$ cat config.mk
export PLATFORM = ihp-sg13g2
export DESIGN_NAME = instr_fetch_unit
export DESIGN_NICKNAME = d
export VERILOG_FILES = /design/src/rtl/ifu_pkg.sv /design/src/rtl/ifu_prefetch_fifo.sv /design/src/rtl/instr_fetch_unit.sv
export SDC_FILE = /design/constraint.sdc
export NUM_CORES = 1
export LEC_CHECK = 0
export ABC_AREA = 1
export ABC_CLOCK_PERIOD_IN_PS = 2130
export BUFFER_PORTS_ARGS = -buffer_cell sg13g2_buf_2
export CAP_MARGIN = 20
export CORE_UTILIZATION = 40
export DETAILED_ROUTE_END_ITERATION = 16
export MAX_ROUTING_LAYER = Metal4
export SLEW_MARGIN = 20
export SYNTH_ARGS = -nofsm -noshare
export SYNTH_HDL_FRONTEND = slang
export SYNTH_SLANG_ARGS = --single-unit
export TNS_END_PERCENT = 20
$ cat constraint.sdc
create_clock -name clk -period 2.13 [get_ports clk]
set_input_delay 0.1065 -clock clk [delete_from_list [all_inputs] [get_ports clk]]
set_output_delay 0.1065 -clock clk [all_outputs]
set_load 0.01 [all_outputs]
$ cat src/rtl/ifu_pkg.sv
// Shared opcode constants and helpers for the instruction fetch unit.
package ifu_pkg;

   localparam logic [3:0] OPC_ADD  = 4'h0;
   localparam logic [3:0] OPC_SUB  = 4'h1;
   localparam logic [3:0] OPC_AND  = 4'h2;
   localparam logic [3:0] OPC_OR   = 4'h3;
   localparam logic [3:0] OPC_MUL  = 4'h4;
   localparam logic [3:0] OPC_DIV  = 4'h5;
   localparam logic [3:0] OPC_HALT = 4'hF;

   function automatic logic [3:0] opcode_of(input logic [7:0] instr);
      return instr[7:4];
   endfunction

endpackage

$ cat src/rtl/ifu_prefetch_fifo.sv
// Prefetch queue between instruction memory and decoder; flush empties it in one cycle.
module ifu_prefetch_fifo #(
   parameter int unsigned WIDTH = 12,
   parameter int unsigned DEPTH = 2,
   localparam int unsigned CNT_W = $clog2(DEPTH + 1),
   localparam int unsigned PTR_W = (DEPTH > 1) ? $clog2(DEPTH) : 1
) (
   input  logic             clk,
   input  logic             rst_n,
   input  logic             flush,
   input  logic             push,
   input  logic [WIDTH-1:0] push_data,
   input  logic             pop,
   output logic             valid,
   output logic [WIDTH-1:0] head,
   output logic [CNT_W-1:0] count
);

   logic [WIDTH-1:0] store_q [DEPTH];
   logic [PTR_W-1:0] wr_ptr_q, wr_ptr_d;
   logic [PTR_W-1:0] rd_ptr_q, rd_ptr_d;
   logic [CNT_W-1:0] count_q, count_d;
   logic             do_push, do_pop;

   always_comb begin
      do_pop   = pop & (count_q != '0);
      do_push  = push & ((count_q != CNT_W'(DEPTH)) | do_pop);
      wr_ptr_d = wr_ptr_q;
      rd_ptr_d = rd_ptr_q;
      count_d  = count_q;
      if (flush) begin
         wr_ptr_d = '0;
         rd_ptr_d = '0;
         count_d  = '0;
      end else begin
         if (do_push) begin
            wr_ptr_d = (wr_ptr_q == PTR_W'(DEPTH - 1)) ? '0 : wr_ptr_q + 1'b1;
         end
         if (do_pop) begin
            rd_ptr_d = (rd_ptr_q == PTR_W'(DEPTH - 1)) ? '0 : rd_ptr_q + 1'b1;
         end
         if (do_push && !do_pop) begin
            count_d = count_q + 1'b1;
         end else if (do_pop && !do_push) begin
            count_d = count_q - 1'b1;
         end
      end
   end

   always_ff @(posedge clk or negedge rst_n) begin
      if (!rst_n) begin
         wr_ptr_q <= '0;
         rd_ptr_q <= '0;
         count_q  <= '0;
      end else begin
         wr_ptr_q <= wr_ptr_d;
         rd_ptr_q <= rd_ptr_d;
         count_q  <= count_d;
      end
   end

   always_ff @(posedge clk) begin
      if (do_push && !flush) begin
         store_q[wr_ptr_q] <= push_data;
      end
   end

   assign valid = (count_q != '0);
   assign head  = store_q[rd_ptr_q];
   assign count = count_q;

endmodule

$ cat src/rtl/instr_fetch_unit.sv
// Instruction memory, PC and read issue control feeding a prefetch queue.
// Optional even-parity protection of the memory when IFU_PARITY_EN is defined.
module instr_fetch_unit
   import ifu_pkg::*;
#(
   parameter int unsigned INSTR_W    = 8,
   parameter int unsigned ADDR_W     = 4,
   parameter int unsigned FIFO_DEPTH = 2,
   parameter logic [3:0]  HALT_OPC   = OPC_HALT
) (
   input  logic               clk,
   input  logic               rst_n,
   input  logic               prog_we,
   input  logic [ADDR_W-1:0]  prog_addr,
   input  logic [INSTR_W-1:0] prog_data,
   input  logic               fetch_en,
   input  logic               branch_valid,
   input  logic [ADDR_W-1:0]  branch_target,
   output logic               instr_valid,
   input  logic               instr_ready,
   output logic [INSTR_W-1:0] instr_data,
   output logic [ADDR_W-1:0]  instr_pc,
`ifdef IFU_PARITY_EN
   output logic               parity_err,
`endif
   output logic               halted
);

   localparam int unsigned DEPTH = 2 ** ADDR_W;
`ifdef IFU_PARITY_EN
   localparam int unsigned MEM_W = INSTR_W + 1;
`else
   localparam int unsigned MEM_W = INSTR_W;
`endif
   localparam int unsigned ENT_W = INSTR_W + ADDR_W;
   localparam int unsigned CNT_W = $clog2(FIFO_DEPTH + 1);

   logic [MEM_W-1:0]  mem_q [DEPTH];
   logic [MEM_W-1:0]  wr_word;
   logic [ADDR_W-1:0] pc_q, pc_d;
   logic [ADDR_W-1:0] rd_addr_q, rd_addr_d;
   logic [MEM_W-1:0]  rd_word_q, rd_word_d;
   logic              inflight_q, inflight_d;
   logic              halted_q, halted_d;
   logic              issue, push, pop, halt_hit;
   logic              fifo_valid;
   logic [ENT_W-1:0]  fifo_head;
   logic [CNT_W-1:0]  fifo_count;

`ifdef IFU_PARITY_EN
   logic parity_err_q, parity_err_d;
   assign wr_word = {^prog_data, prog_data};
`else
   assign wr_word = prog_data;
`endif

   always_ff @(posedge clk) begin
      if (prog_we) begin
         mem_q[prog_addr] <= wr_word;
      end
   end

   always_comb begin
      pop = fifo_valid & instr_ready;
      // A pop this cycle frees a slot for the read issued now.
      issue = fetch_en & ~halted_q & ~branch_valid &
              (int'(fifo_count) + int'(inflight_q) < int'(FIFO_DEPTH) + int'(pop));
      push     = inflight_q & ~branch_valid & ~halted_q;
      halt_hit = push & (opcode_of(rd_word_q[INSTR_W-1 -: 8]) == HALT_OPC);

      pc_d       = pc_q;
      rd_addr_d  = rd_addr_q;
      rd_word_d  = rd_word_q;
      inflight_d = issue;
      halted_d   = halted_q;
      if (branch_valid) begin
         pc_d = branch_target;
      end else if (issue) begin
         pc_d = pc_q + 1'b1;
      end
      if (issue) begin
         rd_addr_d = pc_q;
         rd_word_d = mem_q[pc_q];
      end
      if (branch_valid) begin
         halted_d = 1'b0;
      end else if (halt_hit) begin
         halted_d = 1'b1;
      end
`ifdef IFU_PARITY_EN
      parity_err_d = parity_err_q | (push & (^rd_word_q));
`endif
   end

   always_ff @(posedge clk or negedge rst_n) begin
      if (!rst_n) begin
         pc_q       <= '0;
         rd_addr_q  <= '0;
         rd_word_q  <= '0;
         inflight_q <= 1'b0;
         halted_q   <= 1'b0;
      end else begin
         pc_q       <= pc_d;
         rd_addr_q  <= rd_addr_d;
         rd_word_q  <= rd_word_d;
         inflight_q <= inflight_d;
         halted_q   <= halted_d;
      end
   end

`ifdef IFU_PARITY_EN
   always_ff @(posedge clk or negedge rst_n) begin
      if (!rst_n) begin
         parity_err_q <= 1'b0;
      end else begin
         parity_err_q <= parity_err_d;
      end
   end
   assign parity_err = parity_err_q;
`endif

   ifu_prefetch_fifo #(
      .WIDTH (ENT_W),
      .DEPTH (FIFO_DEPTH)
   ) u_fifo (
      .clk       (clk),
      .rst_n     (rst_n),
      .flush     (branch_valid),
      .push      (push),
      .push_data ({rd_addr_q, rd_word_q[INSTR_W-1:0]}),
      .pop       (pop),
      .valid     (fifo_valid),
      .head      (fifo_head),
      .count     (fifo_count)
   );

   assign instr_valid = fifo_valid;
   assign instr_data  = fifo_valid ? fifo_head[INSTR_W-1:0] : '0;
   assign instr_pc    = fifo_valid ? fifo_head[ENT_W-1:INSTR_W] : '0;
   assign halted      = halted_q;

endmodule

$ cat ihp-sg13g2_excerpts/config.mk
# From ihp-sg13g2/config.mk (excerpt)
# A value set with ?= is a default, which the design's own settings replace.
export DONT_USE_CELLS += \
sg13g2_lgcp_1 \
sg13g2_sighold \
sg13g2_slgcp_1 \
sg13g2_dfrbp_2
export IO_PLACER_V ?= Metal2
export IO_PLACER_H ?= Metal3
export MIN_ROUTING_LAYER    ?= Metal2
export MAX_ROUTING_LAYER    ?= Metal5
$ cat ihp-sg13g2_excerpts/tech.lef
# From ihp-sg13g2/lef/sg13g2_tech.lef (excerpt)
LAYER Metal2
  TYPE ROUTING ;
  DIRECTION VERTICAL ;
  PITCH 0.48 ;
  WIDTH 0.20 ;
END Metal2
LAYER Metal3
  TYPE ROUTING ;
  DIRECTION HORIZONTAL ;
  PITCH 0.42 ;
  WIDTH 0.20 ;
END Metal3
LAYER Metal4
  TYPE ROUTING ;
  DIRECTION VERTICAL ;
  PITCH 0.48 ;
  WIDTH 0.20 ;
END Metal4
LAYER Metal5
  TYPE ROUTING ;
  DIRECTION HORIZONTAL ;
  PITCH 0.42 ;
  WIDTH 0.20 ;
END Metal5
# From ihp-sg13g2/lef/sg13g2_stdcell.lef (excerpt)
SITE CoreSite
  CLASS CORE ;
  SIZE 0.48 BY 3.78 ;
END CoreSite
$ cat ihp-sg13g2_excerpts/setRC.tcl
# From ihp-sg13g2/setRC.tcl (excerpt)
# kohm/um and pF/um, for estimates until the routed wires are extracted.
set_layer_rc -layer Metal2 -resistance 2.53519E-03 -capacitance 1.69121E-04
set_layer_rc -layer Metal3 -resistance 1.54329E-03 -capacitance 1.82832E-04
set_layer_rc -layer Metal4 -resistance 6.31424E-04 -capacitance 1.66454E-04
set_layer_rc -layer Metal5 -resistance 6.84051E-04 -capacitance 8.57431E-05
set_wire_rc -signal -resistance 2.07259E-03 -capacitance 1.73072E-04
set_wire_rc -clock -resistance 2.48603E-03 -capacitance 1.44812E-04
$ cat ihp-sg13g2_excerpts/cells.lib
/* An excerpt, not the whole library; the values are those that the flow read. It holds, for a
   selection of cell families, the type with the most instances after synthesis of run 1. It also
   covers part of the worst setup path after synthesis of run 1. Delay tables are given for some
   arcs of that path. Everything else is left out. */
/* ihp-sg13g2/lib/sg13g2_stdcell_typ_1p20V_25C.lib */
library (sg13g2_stdcell_typ_1p20V_25C) {
  delay_model : table_lookup;
  capacitive_load_unit (1,pf);
  leakage_power_unit : "1pW";
  time_unit : "1ns";
  voltage_unit : "1V";
  nom_temperature : 25;
  nom_voltage : 1.2;
  operating_conditions (sg13g2_stdcell_typ_1p20V_25C) {
    process : 1;
    temperature : 25;
    voltage : 1.2;
  }
  lu_table_template (TIMING_DELAY_7x7ds1) {
    variable_1 : input_net_transition;
    variable_2 : total_output_net_capacitance;
  }
  cell (sg13g2_dfrbpq_1) {
    area : 48.9888;
    cell_leakage_power : 510.516;
    pin (Q) {
      direction : "output";
      function : "IQ";
      max_capacitance : 0.3;
      timing () {
        related_pin : "CLK";
        timing_sense : non_unate;
        timing_type : rising_edge;
        cell_rise (TIMING_DELAY_7x7ds1) {
          index_1 ("0.0186, 0.0966, 0.174, 0.3294, 0.6408, 1.263, 2.5074");
          index_2 ("0.001, 0.0234, 0.039, 0.0648, 0.108, 0.18, 0.3");
          values ( \
            "0.156312, 0.221556, 0.264872, 0.336742, 0.456284, 0.655461, 0.98727", \
            "0.193883, 0.259702, 0.303134, 0.374646, 0.494267, 0.693571, 1.02603", \
            "0.219552, 0.28525, 0.328671, 0.400172, 0.519756, 0.718981, 1.05283", \
            "0.258003, 0.323679, 0.367198, 0.438686, 0.558207, 0.75734, 1.0894", \
            "0.313349, 0.378983, 0.422406, 0.494019, 0.613563, 0.812697, 1.14462", \
            "0.389671, 0.455303, 0.498808, 0.570266, 0.689911, 0.889149, 1.22102", \
            "0.492522, 0.55849, 0.601935, 0.673454, 0.793027, 0.992345, 1.32417" \
          );
        }
      }
    }
    pin (CLK) {
      direction : "input";
      capacitance : 0.00276968;
    }
    pin (D) {
      direction : "input";
      capacitance : 0.00141962;
    }
    pin (RESET_B) {
      direction : "input";
      capacitance : 0.00508666;
    }
    ff (IQ,IQN) {
      clear : "RESET_B'";
      clocked_on : "CLK";
      next_state : "D";
    }
  }
  cell (sg13g2_inv_1) {
    area : 5.4432;
    cell_leakage_power : 63.0032;
    pin (Y) {
      direction : "output";
      function : "!(A)";
      max_capacitance : 0.3;
    }
    pin (A) {
      direction : "input";
      capacitance : 0.00286745;
    }
  }
  cell (sg13g2_inv_4) {
    area : 10.8864;
    pin (Y) {
      direction : "output";
      function : "!(A)";
      max_capacitance : 1.2;
      timing () {
        related_pin : "A";
        timing_sense : negative_unate;
        timing_type : combinational;
        cell_fall (TIMING_DELAY_7x7ds1) {
          index_1 ("0.0186, 0.0966, 0.174, 0.3294, 0.6408, 1.263, 2.5074");
          index_2 ("0.001, 0.0936, 0.156, 0.2592, 0.432, 0.72, 1.2");
          values ( \
            "0.0162646, 0.0721143, 0.106943, 0.164463, 0.260761, 0.421334, 0.688736", \
            "0.0319803, 0.117677, 0.155566, 0.214491, 0.310953, 0.471342, 0.73874", \
            "0.0399339, 0.151627, 0.196367, 0.260684, 0.359729, 0.520436, 0.787565", \
            "0.0498548, 0.202455, 0.260076, 0.338028, 0.4494, 0.616963, 0.884761", \
            "0.0632911, 0.277363, 0.355427, 0.458509, 0.59727, 0.791468, 1.07765", \
            "0.0809626, 0.381209, 0.492814, 0.63427, 0.822692, 1.06998, 1.41155", \
            "0.10351, 0.516585, 0.67809, 0.883321, 1.14304, 1.48649, 1.93155" \
          );
        }
      }
    }
    pin (A) {
      direction : "input";
      capacitance : 0.0112211;
    }
  }
  cell (sg13g2_nand2_1) {
    area : 7.2576;
    cell_leakage_power : 81.2456;
    pin (Y) {
      direction : "output";
      function : "!(A*B)";
      max_capacitance : 0.3;
    }
    pin (A) {
      direction : "input";
      capacitance : 0.00288593;
    }
    pin (B) {
      direction : "input";
      capacitance : 0.00297812;
    }
  }
  cell (sg13g2_nor2_1) {
    area : 7.2576;
    pin (Y) {
      direction : "output";
      function : "!(A+B)";
      max_capacitance : 0.3;
      timing () {
        related_pin : "B";
        timing_sense : negative_unate;
        timing_type : combinational;
        cell_rise (TIMING_DELAY_7x7ds1) {
          index_1 ("0.0186, 0.0966, 0.174, 0.3294, 0.6408, 1.263, 2.5074");
          index_2 ("0.001, 0.0234, 0.039, 0.0648, 0.108, 0.18, 0.3");
          values ( \
            "0.0354437, 0.167884, 0.257977, 0.406183, 0.654438, 1.06774, 1.75696", \
            "0.0583183, 0.203188, 0.293381, 0.442158, 0.690831, 1.10461, 1.79402", \
            "0.0706742, 0.236449, 0.327929, 0.476635, 0.725244, 1.14, 1.82824", \
            "0.0875366, 0.294866, 0.395804, 0.54924, 0.798443, 1.21217, 1.90141", \
            "0.110238, 0.382659, 0.507416, 0.682432, 0.944948, 1.36212, 2.05097", \
            "0.139966, 0.503209, 0.664244, 0.885028, 1.19355, 1.64636, 2.34522", \
            "0.178398, 0.659607, 0.878351, 1.16965, 1.5666, 2.11326, 2.89652" \
          );
        }
      }
    }
    pin (A) {
      direction : "input";
      capacitance : 0.00304068;
    }
    pin (B) {
      direction : "input";
      capacitance : 0.00291906;
    }
  }
  cell (sg13g2_o21ai_1) {
    area : 9.072;
    cell_leakage_power : 126.64;
    pin (Y) {
      direction : "output";
      function : "!((A1+A2)*B1)";
      max_capacitance : 0.3;
    }
    pin (A1) {
      direction : "input";
      capacitance : 0.00337155;
    }
    pin (A2) {
      direction : "input";
      capacitance : 0.0033406;
    }
    pin (B1) {
      direction : "input";
      capacitance : 0.00320963;
    }
  }
}
==> Cells and area after synthesis of run 1, for the excerpt's cell types <==
{ "synth_cell_usage": {"columns": ["cell_type", "n", "total_area_um2"], "rows": [
  ["nand2_1", 260, 1887.0],
  ["dfrbpq_1", 174, 8524.1],
  ["o21ai_1", 161, 1460.6],
  ["inv_1", 58, 315.7],
  ["nor2_1", 49, 355.6],
  ["inv_4", 4, 43.5],
  ["types not in the excerpt (20)", 294, 2870.3],
  ["all cells", 1000, 15456.8]
]} }

==> Slew, load and delay along the worst setup path after synthesis of run 1 <==
Ideal clock, no wire load.
{ "synth_launch": {"kind": "reg2reg", "launch_clock_arrival_ns": 0.0000} }
{ "synth_path_arcs": {"columns": ["cell_type", "arc", "edge_in_out", "input_transition_ns", "load_cap_pF", "arc_delay_ns"], "rows": [
  ["dfrbpq_1", "CLK to Q", "rise to rise", 0.0000, 0.0087, 0.1698],
  ["buf_8", "A to X", "rise to rise", 0.0467, 0.0308, 0.0812],
  ["inv_4", "A to Y", "rise to fall", 0.0300, 0.0245, 0.0338],
  ["nor2_1", "B to Y", "fall to rise", 0.0265, 0.0039, 0.0548],
  ["buf_4", "A to X", "rise to rise", 0.0518, 0.0381, 0.1191],
  ["inv_4", "A to Y", "rise to fall", 0.0553, 0.0285, 0.0444],
  ["nor2b_1", "A to Y", "fall to rise", 0.0337, 0.0030, 0.0519],
  ["nor2_1", "A to Y", "rise to fall", 0.0468, 0.0028, 0.0395],
  ["nand2_1", "A to Y", "fall to rise", 0.0255, 0.0031, 0.0308],
  ["nand3_1", "B to Y", "rise to fall", 0.0339, 0.0028, 0.0697],
  ["nand2_1", "A to Y", "fall to rise", 0.0573, 0.0029, 0.0396],
  ["nand2_1", "A to Y", "rise to fall", 0.0320, 0.0028, 0.0421],
  ["nand2_1", "A to Y", "fall to rise", 0.0315, 0.0014, 0.0274]
]} }
{ "synth_capture": {"t_arrival_ns": 0.8042, "required_time_ns": 2.0134, "setup_slack_ns": 1.2092} }

==> flow_summary.json, run 1 <==
{
  "status": "complete, but fails checks",
  "violations": "fanout limit",
  "relSlewSlack_pct": 86.68,
  "p_leak_nw": 1297,
  "path_clk_slew_ns": 0.03,
  "ys_ff_latch": 174,
  "drt-wirelength-per-cell_um": 23.56,
  "antenna_found_initial": 0,
  "clock_path_buffers": 3,
  "crit_path_max_incr_delay_ns": 0.18,
  "post-route-worst-setup-slack_ns": 0.6165,
  "finalSetupViolations": 0,
  "crit_top_cell": "buf_1",
  "synth.avg_cell_area_um2": 15.46,
  "place_ws_ns": 0.6436,
  "synth.largest_area_cell": "dfrbpq_1",
  "whs_path_depth": 4,
  "drc": 0,
  "min_from": "prog_addr[0]",
  "skew_ns": 0.004673,
  "clock-sinks": 174,
  "drv_cap": 0,
  "root_buffer": "buf_8",
  "r2r-end": "rd_word_q[6]",
  "drtIter0Drc": 276,
  "via_per_inst": 5.514,
  "port_buffers": 35,
  "powerDensity_mw_per_mm2": 573.3,
  "whs_ns": 0.03617,
  "dr.pass1.iters": 5,
  "cts_buffers": 49,
  "synth_seq_area_share_pct": 55.15,
  "drive_gt1_share_pct": 8.615,
  "reg2reg_from": "pc_q[0]",
  "crit_type": "register to output pin",
  "top_layer": "Metal4",
  "placedCellCount": 1218,
  "yosysWarnings": 1,
  "start_util_pct": 40.94,
  "diodes": 0,
  "yosys-top-cells-area": "dfrbpq_1 (55%), nand2_1 (12%), o21ai_1 (9.4%), nand3_1 (5.2%), a21oi_1 (2.5%)",
  "cpMaxStageDelayCell": "buf_1",
  "hold_end": "mem_q[2][6]",
  "fmax_mhz": 660.7,
  "core_region_area_mm2": 0.03775,
  "hpwl_um": 22850,
  "worstRegToRegCells": 11,
  "wl_metal3_um": 14190,
  "cp-start-kind": "register",
  "crit_arrival_ns": 1.41,
  "finalMaxSlewViolations": 0,
  "ant_nets": 0,
  "gp_congestion": 0.5909,
  "overflow": 0,
  "nets": 1310,
  "num_vias": 7168,
  "track_usage_pct": 10.56,
  "placed_area_mm2": 0.01687,
  "synth_top_area_share_pct": 55.15,
  "rows": 51,
  "synth_most_common_cell": "nand2_1",
  "syn_to_final_growth_pct": 21.35,
  "design_area_mm2": 0.01876,
  "rsz0062_at_grt": "false",
  "crit_fanout": 7,
  "die_x_um": 231.6,
  "cts_tree": "done",
  "fin_tns_setup_ns": 0,
  "grt_pass1_vias": 7418,
  "synth_ff_type": "dfrbpq_1",
  "wl_metal2_um": 15700,
  "dieHeight_um": 231.6,
  "path_cells": "inv_1 -> buf_1 -> buf_1 -> buf_1 -> o21ai_1 -> a21oi_1 -> buf_2",
  "cts_resized": 0,
  "hold_path_class": "input pin to register",
  "drt-total-wl_um": 30620,
  "required_ns": 2.02,
  "grt_pass1_wl_um": 47760,
  "hold_viol": 0,
  "die_area_mm2": 0.05363,
  "finalCritPeriodShare_pct": 71.05,
  "endpoint_kind": "output pin",
  "postSynthCellCount": 1000,
  "ys_top_cells_by_count": "nand2_1 (260), dfrbpq_1 (174), o21ai_1 (161)",
  "fin_cells": 1300,
  "rrSetupSlack_ns": 0.65,
  "taps": 0,
  "grt_max_degree": 17,
  "clk_latency_ns": 0.37,
  "metal4_length_um": 732,
  "worst_pin_slew_ns": 0.3340,
  "synth_area_mm2": 0.01546,
  "num_io_pins": 36,
  "min_period_ns": 1.513,
  "h-tree-depth": 5,
  "synth_cell_types": 26,
  "peakVddDrop_uv": 8199,
  "drv_fanout": 1
}
[cells by family (layout without fill, tap and decap cells)]
logic type | count (synthesis) | count (layout) | synth area share (%)
AO/OA/AOI/OAI | 206 | 206 | 12.14
XOR/XNOR | 4 | 4 | 0.3756
buffers and inverters | 128 | 277 | 6.961
flip-flops | 174 | 174 | 55.15
other | 1 | 152 | 0.04695
AND/OR/NAND/NOR | 487 | 487 | 25.33
[worst max-delay path: cells and delay by family, from the launching register on]
kind / cells / cell delay, ns
flip-flops: 1 / 0.16
AO/OA/AOI/OAI: 2 / 0.21
buffers and inverters: 5 / 0.66
[per-stage QoR]
stage	total power, mW	utilization, %
2_1_floorplan	6.883	-
3_3_place_gp	7.398	44.68
3_5_place_dp	7.430	44.68
4_1_cts	10.79	49.68
5_1_grt	11.21	49.68
6_report	10.75	49.68
[worst max path at each step]
stage | start | to | slack (ns) | cells after the start
4_1_cts | u_fifo.rd_ptr_q | instr_data[3] | 0.58 | 7
6_report | u_fifo.rd_ptr_q | instr_data[0] | 0.62 | 7
5_1_grt | u_fifo.rd_ptr_q | instr_data[3] | 0.48 | 7
2_1_floorplan | pc_q[1] | rd_word_q[2] | 1.21 | 12
3_3_place_gp | pc_q[0] | rd_word_q[6] | 0.67 | 11
3_5_place_dp | pc_q[0] | rd_word_q[6] | 0.64 | 11
[placed cells by master (no fill, tap or decap), types with 16 or more instances in the layout]
cell type and count:
a21oi_1 42, buf_1 93, buf_16 16, buf_2 36
buf_8 33, dfrbpq_1 174, dlygate4sd3_1 19, inv_1 72
nand2_1 260, nand2b_1 41, nand3_1 88, nor2_1 49
nor2b_1 22, o21ai_1 161, tiehi 152
[layout make-up]
class | count | area (um2)
clock buffers | 49 | 1504
clock inverters | 14 | 76.20
fillers | 2170 | 19000
inverters | 66 | 388.3
multi-input cells | 697 | 5850
flip-flops and latches | 174 | 8524
tie cells | 152 | 1103
repair buffers | 148 | 1312
[repair_timing]
action,4_1_cts,5_1_grt
setup buffers,0,0
hold endpoints to repair,23,0
endpoints found under the setup margin,0,0
hold buffers,19,0
[power by group]
| group | switching, mW | total, mW | internal [mW] |
|---|---|---|---|
| combinational | 0.980 | 1.62 | 0.643 |
| clock | 1.07 | 3.32 | 2.25 |
| sequential | 0.303 | 5.81 | 5.51 |
[per-layer routing]
layer	vias up	GRT usage, %
Metal1	3818	-
Metal2	3228	18.29
Metal3	122	12.75
Metal4	0	0
Metal5	-	-
[state kept, by name (all words and copies together) (netlist names)]
signal	cells
halted	1
inflight_q	1
mem_q	128
pc_q	4
rd_addr_q	4
rd_word_q	8
u_fifo.count	2
u_fifo.rd_ptr_q	1
u_fifo.store_q	24
u_fifo.wr_ptr_q	1
(Power assumes the default switching activity.)
==> run 2: changes to the inputs <==
Settings changed: ABC_CLOCK_PERIOD_IN_PS 2130 to 1500.
Clock period 2.13 ns to 1.5 ns, I/O delays scaled along.
==> flow_summary.json, run 2 (synthesis gave the netlist of run 1 again) <==
{
  "status": "complete, but fails checks",
  "violations": "fanout limit",
  "metal4_length_um": 1134,
  "clk_latency_ns": 0.38,
  "drt-wirelength-per-cell_um": 23.74,
  "endpoint_kind": "register",
  "peakVddDrop_uv": 19340,
  "syn_to_final_growth_pct": 22.01,
  "required_ns": 1.76,
  "p_leak_nw": 1287,
  "fillers": 2179,
  "clock-sinks": 174,
  "drv_fanout": 1,
  "placed_area_mm2": 0.01690,
  "rows": 51,
  "num_vias": 7280,
  "track_usage_pct": 10.77,
  "cpMaxStageDelayCell": "dfrbpq_1",
  "taps": 0,
  "final_cell_mix": "nand2_1 (259), dfrbpq_1 (174), o21ai_1 (161)",
  "crit_arrival_ns": 1.62,
  "crit_path_max_incr_delay_ns": 0.23,
  "ant_nets": 0,
  "root_buffer": "buf_8",
  "hpwl_um": 23480,
  "crit_top_cell": "nand2_1",
  "core_region_area_mm2": 0.03775,
  "powerDensity_mw_per_mm2": 811.7,
  "drc": 0,
  "largestRegisters": "mem_q (128), u_fifo.store_q (24), rd_word_q (8)",
  "finalSetupViolations": 0,
  "layout_commonest_cell": "nand2_1",
  "die_area_mm2": 0.05363,
  "num_io_pins": 36,
  "clock_path_buffers": 3,
  "port_buffers": 35,
  "gp_congestion": 0.5914,
  "worst_pin_slew_ns": 0.2889,
  "min_period_ns": 1.360,
  "fin_util_pct": 49.95,
  "drtIter0Drc": 356,
  "cts_buffers": 49,
  "hold_viol": 0,
  "fin_tns_setup_ns": 0,
  "dr.pass1.iters": 5,
  "rsz0062_at_grt": "false",
  "die_x_um": 231.6,
  "overflow": 0,
  "cts_tree": "done",
  "relSlewSlack_pct": 88.48,
  "wl_metal2_um": 15780,
  "finalCritPeriodShare_pct": 90.66,
  "regMostFlops": "mem_q",
  "nets": 1319,
  "dieHeight_um": 231.6,
  "drive_gt1_share_pct": 9.244,
  "largest_reg_flops": 128,
  "via_per_inst": 5.561,
  "hold_path_class": "input pin to register",
  "drv_cap": 0,
  "crit_type": "register to register",
  "start_util_pct": 40.94,
  "drt-total-wl_um": 31080,
  "design_area_mm2": 0.01886,
  "finalMaxSlewViolations": 0,
  "cp-start-kind": "register",
  "path_cells": "buf_1 -> buf_2 -> buf_1 -> nand2b_1 -> nand3_1 -> nand2_1 -> nand3_1 -> nand2_1 -> nand2_1 -> nand2_1",
  "crit_fanout": 8,
  "grt_pass1_wl_um": 48350,
  "wl_metal3_um": 14170,
  "grt_pass1_vias": 7361,
  "path_clk_slew_ns": 0.03,
  "skew_ns": 0.007277,
  "antenna_found_initial": 0,
  "diodes": 0,
  "h-tree-depth": 5,
  "rrSetupSlack_ns": 0.14,
  "grt_max_degree": 17,
  "fmax_mhz": 735.4
}
-- run 2: cell count changes in the layout (fill, tap and decap cells not counted), sizes merged --
cell,before,now
buf,178,185
dlygate4sd3,19,21
-- run 2: power breakdown --
part | switching, mW | internal (mW) | total [mW]
logic | 1.38 | 0.936 | 2.31
clock network | 1.53 | 3.19 | 4.73
registers | 0.447 | 7.82 | 8.27
total | 3.36 | 11.9 | 15.3
-- run 2: final cells by class --
| type | instances | area, um2 | share of cell area [%] |
|---|---|---|---|
| clock buffer | 49 | 1504 | 7.976 |
| clock inverter | 14 | 76.20 | 0.4041 |
| inverter | 66 | 388.3 | 2.059 |
| multi-input combinational | 697 | 5853 | 31.04 |
| sequential | 174 | 8524 | 45.20 |
| tie | 152 | 1103 | 5.850 |
| timing repair buffer | 157 | 1410 | 7.475 |
-- run 2: layer usage --
layer | up-vias | part of all wire, % | track usage [%]
Metal3 | 155 | 46 | 12.62
Metal5 | - | 0 | -
Metal4 | 0 | 3.6 | 0.2426
Metal1 | 3828 | - | -
Metal2 | 3297 | 51 | 18.93
-- run 2: worst paths after layout --
kind                                    from              end  cells past startpoint
max in group asynchronous              rst_n     rd_word_q[3]                      4
worst max register to register       pc_q[0]     rd_word_q[4]                     10
worst max-delay path                 pc_q[0]     rd_word_q[4]                     10
worst min-delay path            prog_addr[1]      mem_q[8][6]                      4
min in group asynchronous              rst_n  u_fifo.rd_ptr_q                      2
worst min register to register  mem_q[11][5]     mem_q[11][5]                      2
-- run 2: through the flow --
| stage | cells | hold WS [ns] | power (mW) | setup WS, ns |
|---|---|---|---|---|
| finish | 1309 | 0.02352 | 15.31 | 0.1402 |
| global placement | 1222 | 0.2477 | 10.51 | 0.07661 |
| floorplan | 1151 | 0.1720 | 9.774 | 0.5792 |
| detailed placement | 1222 | 0.2548 | 10.55 | 0.06998 |
| global route | 1309 | 0.01393 | 15.99 | 0.003049 |
| CTS | 1306 | 0.006567 | 15.33 | 0.05414 |
-- run 2: worst max-delay path, delay by kind of cell, from the launching register on --
kind | cells | cell delay [ns]
and+or+nand+nor | 7 | 0.57
buffers and inverters | 3 | 0.43
DFF | 1 | 0.23
-- run 2: repair_timing --
| action | 4_1_cts | 5_1_grt |
|---|---|---|
| hold buffers | 21 | 0 |
| hold endpoints to repair | 27 | 0 |
| setup buffers | 0 | 3 |
| endpoints found under the setup margin | 0 | 14 |
| gates resized for setup | 0 | 7 |
==> run 3: changes to the inputs <==
Settings changed: ABC_AREA 1 to 0.
==> flow_summary.json, run 3 <==
{
  "status": "complete, but fails checks",
  "violations": "fanout limit",
  "synth_seq_area_share_pct": 58.63,
  "h-tree-depth": 5,
  "num_io_pins": 36,
  "required_ns": 1.75,
  "dieHeight_um": 225.7,
  "die_x_um": 225.7,
  "cts_buffers": 49,
  "regMostFlops": "mem_q",
  "taps": 0,
  "synth_ff_type": "dfrbpq_1",
  "skew_ns": 0.004073,
  "syn_to_final_growth_pct": 22.61,
  "rrSetupSlack_ns": 0.21,
  "largestRegisters": "mem_q (128), u_fifo.store_q (24), rd_word_q (8)",
  "drt-total-wl_um": 24970,
  "track_usage_pct": 9.175,
  "p_total_mw": 14.52,
  "grt_max_degree": 17,
  "peakVddDrop_uv": 8057,
  "place_ws_ns": 0.2221,
  "synth_cell_types": 30,
  "ys_top_cells_by_count": "dfrbpq_1 (174), mux2_1 (162), mux4_1 (40)",
  "clock-sinks": 174,
  "antenna_found_initial": 0,
  "root_buffer": "buf_8",
  "hold_end": "pc_q[1]",
  "whs_ns": 0.05989,
  "grt_pass1_vias": 5219,
  "num_vias": 4666,
  "yosysWarnings": 1,
  "start_util_pct": 40.47,
  "drv_fanout": 1,
  "synth_xor_area_share_pct": 0.5990,
  "via_per_inst": 5.704,
  "clk_latency_ns": 0.37,
  "synth_top_area_share_pct": 58.63,
  "powerDensity_mw_per_mm2": 814.6,
  "ant_nets": 0,
  "r2r-end": "u_fifo.store_q[0][9]",
  "gp_congestion": 0.5846,
  "synth.largest_area_cell": "dfrbpq_1",
  "final_cell_mix": "dfrbpq_1 (174), mux2_1 (162), tiehi (152)",
  "diodes": 0,
  "whs_path_depth": 5,
  "drt-wirelength-per-cell_um": 30.52,
  "reg2reg_from": "inflight_q",
  "crit_type": "register to register",
  "min_period_ns": 1.288,
  "path_clk_slew_ns": 0.03,
  "p_leak_nw": 1264,
  "synth_compound_area_share_pct": 1.522,
  "postSynthCellCount": 545,
  "port_buffers": 35,
  "drtIter0Drc": 177,
  "synth.avg_cell_area_um2": 26.68,
  "crit_fanout": 8,
  "post-route-worst-setup-slack_ns": 0.2124,
  "placedCellCount": 741,
  "hold_path_class": "input pin to register",
  "synth_most_common_cell": "dfrbpq_1",
  "placed_area_mm2": 0.01601,
  "drc": 0,
  "fillers": 1908,
  "relSlewSlack_pct": 85.66,
  "overflow": 0,
  "ys_ff_latch": 174,
  "worstRegToRegCells": 6,
  "worst_pin_slew_ns": 0.3597,
  "largest_reg_flops": 128,
  "finalCritPeriodShare_pct": 85.84,
  "drv_cap": 0,
  "hpwl_um": 18000,
  "dr.pass1.iters": 4,
  "cp-start-kind": "register",
  "fin_cells": 818,
  "synth_mux_area_share_pct": 30.97,
  "synth_area_mm2": 0.01454,
  "design_area_mm2": 0.01783,
  "cts_tree": "done",
  "finalMaxSlewViolations": 0,
  "rows": 50,
  "min_from": "fetch_en",
  "endpoint_kind": "register",
  "die_area_mm2": 0.05092,
  "rsz0062_at_grt": "false",
  "fin_util_pct": 49.62,
  "grt_pass1_wl_um": 38110,
  "layout_commonest_cell": "dfrbpq_1",
  "yosys-top-cells-area": "dfrbpq_1 (59%), mux2_1 (20%), mux4_1 (10%), buf_1 (1.5%), nand2_1 (1.1%)",
  "clock_path_buffers": 3,
  "crit_arrival_ns": 1.54,
  "synth_comb_area_leader": "multiplexers",
  "finalSetupViolations": 0,
  "fmax_mhz": 776.7,
  "fin_tns_setup_ns": 0,
  "yosys.area_share.simple_pct": 4.568,
  "core_region_area_mm2": 0.03593,
  "hold_viol": 0,
  "drive_gt1_share_pct": 14.18,
  "nets": 828
}
==> run 3: report_power, final <==
| group | total (mW) | switching, mW | internal [mW] |
|---|---|---|---|
| registers | 8.28 | 0.488 | 7.79 |
| clock network | 4.72 | 1.52 | 3.19 |
| logic | 1.53 | 0.498 | 1.03 |
| total | 14.5 | 2.51 | 12.0 |
==> run 3: critical path, cell delays in order, from the launching register on <==
cell and delay, ns:
dfrbpq_1 0.20, nor2b_2 0.18, inv_2 0.06, nor3_2 0.15, nor2b_2 0.21, buf_2 0.19
mux2_1 0.18
==> run 3: logic make-up after synthesis <==
| kind of cell | after synthesis |
|---|---|
| AOI/OAI and AO/OA | 23 |
| xor gates and xnor gates | 6 |
| buffers and inverters | 59 |
| DFF | 174 |
| muxes | 204 |
| other | 1 |
| and+or+nand+nor | 78 |
==> run 3: area by class of cell <==
cell class / count / area, um2 / area share [%]
clock buffer: 49 / 1504 / 8.438
sequential: 174 / 8524 / 47.82
multi-input combinational: 311 / 5479 / 30.74
inverter: 5 / 30.84 / 0.1730
clock inverter: 14 / 76.20 / 0.4275
tie: 152 / 1103 / 6.188
timing repair buffer: 113 / 1109 / 6.219
==> run 3: repair_timing <==
action | in CTS | in global routing
hold buffers | 14 | 0
endpoints found under the setup margin | 0 | 3
gates resized for setup | 0 | 1
setup buffers | 0 | 0
endpoints found under the hold margin | 31 | 0
==> run 3: worst max-delay path by stage <==
stage | from | endpoint | slack, ns
after floorplan | pc_q[2] | rd_word_q[0] | 0.40
after global placement | pc_q[3] | rd_word_q[5] | 0.27
after detailed placement | inflight_q | u_fifo.store_q[0][9] | 0.22
after CTS | u_fifo.count[0] | instr_pc[2] | 0.07
after global routing | u_fifo.rd_ptr_q | instr_pc[1] | 0.15
final | inflight_q | u_fifo.store_q[0][9] | 0.21
==> run 3: routing by layer <==
metal   track usage, %  wire length (um)
Metal5               -                 0
Metal4          0.1206               245
Metal3           11.04             11410
Metal2           15.84             13310
